**src/rtl/cla4_nibble_sequencer.sv**
```systemverilog
// Nibble-serial WIDTH-bit add/sub controller driving one external combinational CLA4.
// Optional subtract support is enabled by defining CLA4_SEQ_SUB_EN.
module cla4_nibble_sequencer #(
    parameter int WIDTH = 16
) (
    input  logic             clk,
    input  logic             rst,
    input  logic             start,
    input  logic             op_sub,
    input  logic [WIDTH-1:0] a,
    input  logic [WIDTH-1:0] b,
    output logic             busy,
    output logic             done,
    output logic [WIDTH-1:0] sum,
    output logic             cout,
    output logic             ovf,
    output logic [3:0]       cla_a,
    output logic [3:0]       cla_b,
    output logic             cla_cin,
    input  logic [3:0]       cla_s,
    input  logic             cla_cout,
    output logic [1:0]       dbg_state
);

    localparam int NIB = WIDTH / 4;
    localparam int IW  = (NIB > 1) ? $clog2(NIB) : 1;
    localparam logic [IW-1:0] LAST_IDX = IW'(NIB - 1);

    // Handshake: start is sampled on a rising edge only while the FSM is in IDLE
    // or DONE; done is high for exactly one cycle and sum/cout/ovf are valid then.
    typedef enum logic [1:0] {
        S_IDLE = 2'd0,
        S_RUN  = 2'd1,
        S_DONE = 2'd2
    } state_t;

    state_t           state_q, state_d;
    logic [WIDTH-1:0] a_q, a_d;
    logic [WIDTH-1:0] b_q, b_d;
    logic [WIDTH-1:0] sum_q, sum_d;
    logic [IW-1:0]    idx_q, idx_d;
    logic             carry_q, carry_d;
    logic             cout_q, cout_d;
    logic             ovf_q, ovf_d;
    logic             sub_req;

`ifdef CLA4_SEQ_SUB_EN
    assign sub_req = op_sub;
`else
    logic unused_op_sub;
    assign unused_op_sub = op_sub;
    assign sub_req       = 1'b0;
`endif

    always_comb begin
        state_d = state_q;
        a_d     = a_q;
        b_d     = b_q;
        sum_d   = sum_q;
        idx_d   = idx_q;
        carry_d = carry_q;
        cout_d  = cout_q;
        ovf_d   = ovf_q;
        cla_a   = 4'd0;
        cla_b   = 4'd0;
        cla_cin = 1'b0;

        case (state_q)
            S_IDLE, S_DONE: begin
                if (start) begin
                    // Subtraction is a + ~b + 1: invert B once here, seed carry with 1.
                    a_d     = a;
                    b_d     = sub_req ? ~b : b;
                    carry_d = sub_req;
                    idx_d   = '0;
                    sum_d   = '0;
                    cout_d  = 1'b0;
                    ovf_d   = 1'b0;
                    state_d = S_RUN;
                end else begin
                    state_d = S_IDLE;
                end
            end
            S_RUN: begin
                cla_a   = a_q[4*idx_q +: 4];
                cla_b   = b_q[4*idx_q +: 4];
                cla_cin = carry_q;
                sum_d[4*idx_q +: 4] = cla_s;
                carry_d = cla_cout;
                if (idx_q == LAST_IDX) begin
                    // cla_s[3] is the result MSB on the final nibble.
                    cout_d  = cla_cout;
                    ovf_d   = (a_q[WIDTH-1] == b_q[WIDTH-1]) && (cla_s[3] != a_q[WIDTH-1]);
                    state_d = S_DONE;
                end else begin
                    idx_d = idx_q + 1'b1;
                end
            end
            default: state_d = S_IDLE;
        endcase
    end

    always_ff @(posedge clk or posedge rst) begin
        if (rst) begin
            state_q <= S_IDLE;
            a_q     <= '0;
            b_q     <= '0;
            sum_q   <= '0;
            idx_q   <= '0;
            carry_q <= 1'b0;
            cout_q  <= 1'b0;
            ovf_q   <= 1'b0;
        end else begin
            state_q <= state_d;
            a_q     <= a_d;
            b_q     <= b_d;
            sum_q   <= sum_d;
            idx_q   <= idx_d;
            carry_q <= carry_d;
            cout_q  <= cout_d;
            ovf_q   <= ovf_d;
        end
    end

    assign busy      = (state_q == S_RUN);
    assign done      = (state_q == S_DONE);
    assign sum       = sum_q;
    assign cout      = cout_q;
    assign ovf       = ovf_q;
    assign dbg_state = state_q;

endmodule
```
**config.mk**
```make
export PLATFORM = ihp-sg13g2
export DESIGN_NAME = cla4_nibble_sequencer
export DESIGN_NICKNAME = d
export VERILOG_FILES = /design/src/rtl/cla4_nibble_sequencer.sv
export SDC_FILE = /design/constraint.sdc
export NUM_CORES = 1
export LEC_CHECK = 0
export BUFFER_PORTS_ARGS = -buffer_cell sg13g2_buf_2
export CELL_PAD_IN_SITES_DETAIL_PLACEMENT = 2
export CELL_PAD_IN_SITES_GLOBAL_PLACEMENT = 2
export CORE_ASPECT_RATIO = 1.5
export CORE_MARGIN = 20
export CORE_UTILIZATION = 38
export DETAILED_ROUTE_END_ITERATION = 16
export HOLD_SLACK_MARGIN = 0.05
export PLACE_DENSITY = 0.83
export REMOVE_ABC_BUFFERS = 1
export SLEW_MARGIN = 20
export SYNTH_ARGS = -nofsm -noshare
export SYNTH_HDL_FRONTEND = slang
export SYNTH_SLANG_ARGS = --single-unit
export TNS_END_PERCENT = 30
```
**constraint.sdc**
```tcl
create_clock -name clk -period 1.5 [get_ports clk]
set_input_delay 0.075 -clock clk [delete_from_list [all_inputs] [get_ports clk]]
set_output_delay 0.075 -clock clk [all_outputs]
set_load 0.02 [all_outputs]
```
==> results.py, run 1 <==
metrics = {
    "final_layout": {
        "layout_commonest_cell": "buf_2",
        "drive_gt1_share_pct": 29.3,
        "antenna_cells": 0,
        "final_cell_mix": "buf_2, dfrbpq_1, mux2_1",
        "post-route-util_pct": 52.0,
        "fillCellCount": 659,
        "nets": 342,
        "synthToLayoutAreaGrowth_pct": 31.8,
        "fin_area_sq_mm": 0.00590,
        "multi_input_area_sq_mm": 0.00165,
        "fin_cells": 300,
        "register_area_sq_mm": 0.00269,
    },
    "yosys": {
        "ys_types": 21,
        "ys_warn_count": 1,
        "ys_seq_area_share_pct": 60.2,
        "synth.avg_cell_area_sq_um": 26.0,
        "syn_inst": 172,
        "ys_ff_latch": 55,
        "netlist_area_sq_mm": 0.00448,
    },
    "worst_setup_path": {
        "timing.critical_path.required_ns": 1.42,
        "critical_path_class": "flip-flop to output pin",
        "r2r_cells": 4,
        "cp_max_fo": 7,
        "path_common_cell": "buf_1",
        "slowest_stage": "buf_1",
        "endpoint_kind": "output pin",
        "path_cells": "nand2b_2 -> inv_4 -> buf_1 -> buf_1 -> and2_1 -> buf_2",
        "slowest_delay_ns": 0.21,
        "startpoint_type": "flip-flop",
        "arrival_ns": 1.26,
    },
    "detailed_routing": {
        "detail-route-antenna-nets": 0,
        "routed-via-count": 1734,
        "drt-total-wl_mm": 10.2,
        "vias_per_cell": 5.78,
        "wire_per_inst_microns": 33.9,
        "drt_iter0_drc": 70,
        "drc": 0,
        "first_pass_iters": 4,
    },
    "global_route": {
        "antenna_found_initial": 0,
        "grt_pass1_vias": 2015,
        "grt_usage_pct": 6.47,
        "overflow": 0,
        "grt_max_degree": 9,
        "grt_pass1_wl_mm": 15.2,
    },
    "timing": {
        "worst_hold_slack_ns": 0.0699,
        "finClkSkew_ns": 0.00938,
        "slew_headroom_pct": 87.9,
        "min_period_ns": 1.33,
        "max_freq_mhz": 750,
        "fin_crit_sh_pct": 88.9,
        "final.setup.worst_slack_ns": 0.166,
        "worst_slew_pin_slew_ns": 0.304,
        "setup_viol": 0,
        "drv_fanout": 0,
        "hold_violations": 0,
        "slew_violations": 0,
        "rsz0062_at_grt": "false",
        "tns_ns": 0,
    },
    "placement": {
        "dp_hpwl_mm": 7.05,
        "pre_cts_slack_ns": 0.429,
        "dpl-instance-area_sq_mm": 0.00518,
        "place_congestion": 0.540,
        "dpl.cell_count": 254,
        "io_buffers": 70,
    },
    "power_and_ir_drop": {
        "p_leak_nw": 381,
        "power_mw": 5.95,
        "p_per_area_mw_per_mm2": 1010,
        "sw_frac_of_total_pct": 25.8,
        "seqPwrFrac_pct": 54.5,
        "switching_power_mw": 1.54,
        "ir_drop_mv": 10.6,
        "p_int_mw": 4.42,
        "pwr-share-clk_pct": 9.0,
        "comb_power_share_pct": 36.5,
    },
    "cts": {
        "cts_tree": "built",
        "ctsLongestPathBuffers": 2,
        "htree_levels": 3,
        "cts_sinks": 55,
        "clockRootBuffer": "buf_4",
        "clkLatencyLatePin_ns": 0.25,
        "cts_buffers": 9,
        "cts.clk_slew.worst_paths_ns": 0.05,
    },
    "floorplanning": {
        "dieArea_sq_mm": 0.0222,
        "rows": 34,
        "die_y_microns": 173,
        "initial_utilization_pct": 39.5,
        "fp.coreArea_sq_mm": 0.0114,
        "taps": 0,
        "dieWidth_microns": 129,
        "ios": 72,
    },
    "worst_hold_path": {
        "hold_class": "input port to flip-flop",
        "hold_depth": 2,
    },
    "run_status": {
        "status": "complete, no violations",
    },
    "job": {
        "cap_violations": 0,
    },
}
==> what timing repair did <==
item / CTS / global route
hold endpoints to repair: 38 / 4
hold buffers: 35 / 1
gates resized for setup: 0 / 0
setup buffers: 0 / 0
==> cell families after synthesis <==
| group | count (synthesis) | share of synthesized area [%] |
|---|---|---|
| AO/OA/AOI/OAI | 5 | 1.09 |
| multiplexers | 59 | 27.5 |
| flip-flops | 55 | 60.2 |
| AND/OR/NAND/NOR | 39 | 8.23 |
| buffers and inverters | 14 | 3.04 |
==> layout make-up <==
class                   instances  area share [%]
flip-flops and latches         55            45.7
repair buffers                129            23.7
clock inverters                 1          0.0923
clock buffers                   9            2.21
inverters                       3           0.369
multi-input cells             103            27.9
==> sequential cells by signal, summed over array words and instances, names as in the netlist <==
register	count
b_q	16
ovf	1
a_q	16
dbg_state	2
cout	1
idx_q	2
carry_q	1
sum	16
==> per-layer routing <==
layer,track usage (%),wire length [microns],vias to the layer above
Metal2,18.1,6270,814
Metal1,-,-,910
Metal3,8.72,3840,10
Metal4,0,53,0
Metal5,0,0,-
==> path summary, 6_finish.rpt <==
path                       slack [ns]                   to                startpoint
hold / removal                   0.07  sum[15]$_DFFE_PP0P_                  cla_s[3]
max in group asynchronous        0.87   a_q[1]$_DFFE_PP0P_                       rst
setup reg to reg                 0.38  a_q[11]$_DFFE_PP0P_  dbg_state[0]$_DFFE_PP0P_
min in group asynchronous        0.19  sum[15]$_DFFE_PP0P_                       rst
setup / recovery                 0.17             cla_b[2]  dbg_state[1]$_DFFE_PP0P_
hold reg to reg                  0.31  carry_q$_DFFE_PP0P_       carry_q$_DFFE_PP0P_
==> cell usage after synthesis <==
cell      instances  area share, %
a21o_1            1           0.28
a21oi_1           1           0.20
and2_1            9            1.8
buf_1             3           0.49
buf_2             6            1.2
buf_4             1           0.32
buf_8             1           0.53
dfrbpq_1         55             60
inv_1             2           0.24
inv_4             1           0.24
mux2_1           51             21
mux4_1            8            6.8
nand2_1           2           0.32
nand2b_1          2           0.41
nand2b_2          1           0.32
nand3_1           1           0.20
nand3b_1          2           0.57
nor2_2            1           0.24
nor2b_1          20            4.1
o21ai_1           3           0.61
or3_1             1           0.28
==> critical path: cells and delay by family, from the launching register on <==
| kind | cells | cell delay, ns |
|---|---|---|
| buf+inv | 4 | 0.53 |
| flops | 1 | 0.20 |
| simple gates | 2 | 0.29 |
==> power by group through the flow <==
stage	clock network, mW	logic, mW	registers (mW)
after global placement	0	2.06	3.25
final	0.538	2.17	3.24
after floorplan	0	1.35	3.35
after detailed placement	0	2.10	3.27
after global routing	0.600	2.33	3.30
after CTS	0.542	2.17	3.24
Note: power is estimated with default switching activity, not from simulation.
==> inputs of run 2 (changes only) <==
- BUFFER_PORTS_ARGS: -buffer_cell sg13g2_buf_2 -> -buffer_cell sg13g2_buf_1
- CORE_UTILIZATION: 38 -> 39
- CTS_BUF_LIST: default -> sg13g2_buf_8
- PLACE_DENSITY: 0.83 -> 0.85
==> run 2 against run 1 <==
  * Combinational power down 9%
  * Sequential cell count is the same
  * Non-clock buffer count decreased by 36
  * Critical path depth unchanged
  * Sequential share of layout area up 5.3 points
  * Register-to-register slack lost 0.09 ns
  * Count of clock-buffer cells in the layout unchanged
  * Cell count down 12%
  * Largest cell class unchanged
  * First-iteration DRC count up 2.9%
  * Global-route usage decreased by 0.61 points
==> results.py, run 2 (synthesis gave the netlist of run 1 again) <==
metrics = {
    "run_status": {
        "status": "complete, no violations",
    },
    "cts": {
        "ctsResizeCount": 0,
        "htree_levels": 3,
        "cts_sinks": 55,
        "cts_tree": "built",
        "cts_buffers": 9,
        "cts_setup_buffers": 0,
        "clockRootBuffer": "buf_8",
        "cts.clk_slew.worst_paths_ns": 0.03,
        "ctsLongestPathBuffers": 2,
        "clkLatencyLatePin_ns": 0.17,
        "ctsHoldBuffers": 0,
    },
    "detailed_routing": {
        "vias_per_cell": 5.83,
        "drt-total-wl_mm": 8.80,
        "wire_per_inst_microns": 33.3,
        "routed-via-count": 1540,
        "detail-route-antenna-nets": 0,
        "drc": 0,
        "drt_iter0_drc": 72,
        "first_pass_iters": 4,
    },
    "power_and_ir_drop": {
        "comb_power_share_pct": 33.0,
        "p_leak_nw": 389,
        "sw_frac_of_total_pct": 24.9,
        "pwr-share-clk_pct": 13.0,
        "switching_power_mw": 1.50,
        "seqPwrFrac_pct": 54.0,
        "ir_drop_mv": 7.20,
        "p_per_area_mw_per_mm2": 1140,
        "p_int_mw": 4.51,
    },
    "worst_setup_path": {
        "timing.critical_path.required_ns": 1.42,
        "arrival_ns": 1.18,
        "endpoint_kind": "output pin",
        "reg2reg_from": "dbg_state[0]$_DFFE_PP0P_",
        "startpoint_type": "flip-flop",
        "r2r-end": "sum[9]$_DFFE_PP0P_",
        "cp-startpoint": "dbg_state[1]$_DFFE_PP0P_",
        "critical_path_class": "flip-flop to output pin",
        "endpoint": "cla_b[2]",
        "cp_max_fo": 7,
        "r2r_cells": 6,
        "regToRegSetupSlack_ns": 0.29,
    },
    "timing": {
        "slew_violations": 0,
        "fin_crit_sh_pct": 83.6,
        "slew_headroom_pct": 87.9,
        "worst_slew_pin_slew_ns": 0.303,
        "final.setup.worst_slack_ns": 0.246,
        "max_freq_mhz": 798,
        "worst_hold_slack_ns": 0.0742,
        "hold_violations": 0,
        "finClkSkew_ns": 0.00195,
        "drv_fanout": 0,
        "rsz0062_at_grt": "false",
        "min_period_ns": 1.25,
        "setup_viol": 0,
    },
    "floorplanning": {
        "initial_utilization_pct": 40.1,
        "die_y_microns": 171,
        "dieWidth_microns": 127,
        "taps": 0,
        "ios": 72,
        "dieArea_sq_mm": 0.0218,
        "fp.coreArea_sq_mm": 0.0112,
        "rows": 34,
    },
    "placement": {
        "dpl.cell_count": 254,
        "pre_cts_slack_ns": 0.246,
        "dp_hpwl_mm": 7.20,
        "io_buffers": 70,
        "place_congestion": 0.522,
    },
    "worst_hold_path": {
        "hold_class": "input port to flip-flop",
    },
    "final_layout": {
        "nets": 306,
        "multi_input_area_sq_mm": 0.00165,
        "fin_cells": 264,
        "final_cell_mix": "buf_1, dfrbpq_1, mux2_1",
        "drive_gt1_share_pct": 7.95,
        "fillCellCount": 698,
        "synthToLayoutAreaGrowth_pct": 18.1,
        "layout_commonest_cell": "buf_1",
        "antenna_cells": 0,
        "register_area_sq_mm": 0.00269,
    },
    "global_route": {
        "top_usage_layer": "Metal2",
        "grt_max_degree": 9,
        "grt_pass1_wl_mm": 13.4,
        "grt.metal2_usage_pct": 16.4,
        "grt_pass1_vias": 1742,
        "use_metal3_pct": 8.07,
        "grt_usage_pct": 5.86,
        "overflow": 0,
        "metal4_usage_pct": 0,
        "antenna_found_initial": 0,
    },
    "job": {
        "cap_violations": 0,
    },
}
==> run 2: cell types whose count changed in the layout (fill, tap and decap cells not counted), sizes merged <==
cell | before | now
dlygate4sd3 | 36 | 0
==> run 2: metrics by stage <==
| stage | cell area [sq um] | power [mW] | util, % | TNS [ns] |
|---|---|---|---|---|
| finish | 5290 | 6.00 | 47.4 | 0 |
| global route | 5290 | 6.30 | 47.4 | 0 |
| CTS | 5290 | 6.09 | 47.4 | 0 |
| detailed placement | 5070 | 5.29 | 45.4 | 0 |
| global placement | 5060 | 5.22 | 45.3 | 0 |
| floorplan | 4360 | 4.70 | - | -31.03 |
==> run 2: area by class of cell <==
cell class / instances / share of cell area (%)
inverter: 3 / 0.412
timing repair buffer: 93 / 13.3
sequential: 55 / 51.0
clock buffer: 9 / 4.02
multi-input combinational: 103 / 31.2
clock inverter: 1 / 0.103
==> run 2: worst min-delay path by stage <==
stage	start	cells past startpoint	endpoint	slack, ns
3_5_place_dp	cla_cout	3	carry_q$_DFFE_PP0P_	0.25
5_1_grt	a[7]	2	a_q[7]$_DFFE_PP0P_	0.07
2_1_floorplan	cla_cout	2	carry_q$_DFFE_PP0P_	0.17
6_report	cla_cout	3	carry_q$_DFFE_PP0P_	0.07
3_3_place_gp	cla_cout	3	carry_q$_DFFE_PP0P_	0.26
4_1_cts	cla_cout	3	carry_q$_DFFE_PP0P_	0.07
==> run 2: layer usage <==
layer / routed length (microns) / part of all wire, %
Metal5: 0 / 0
Metal4: 40 / 0.45
Metal3: 3550 / 40
Metal2: 5210 / 59
==> run 2: power groups by stage <==
stage	Sequential, mW	Combinational (mW)	Clock, mW
after floorplan	3.35	1.35	0
after global routing	3.32	2.14	0.846
after global placement	3.25	1.97	0
final	3.24	1.98	0.778
after detailed placement	3.28	2.02	0
after CTS	3.26	2.03	0.791
==> run 2: worst max-delay path, cell delays in order (launching register included) <==
cell      delay, ns
dfrbpq_1       0.20
nand2b_2       0.15
inv_4          0.05
buf_1          0.15
buf_1          0.19
and2_1         0.13
buf_1          0.14
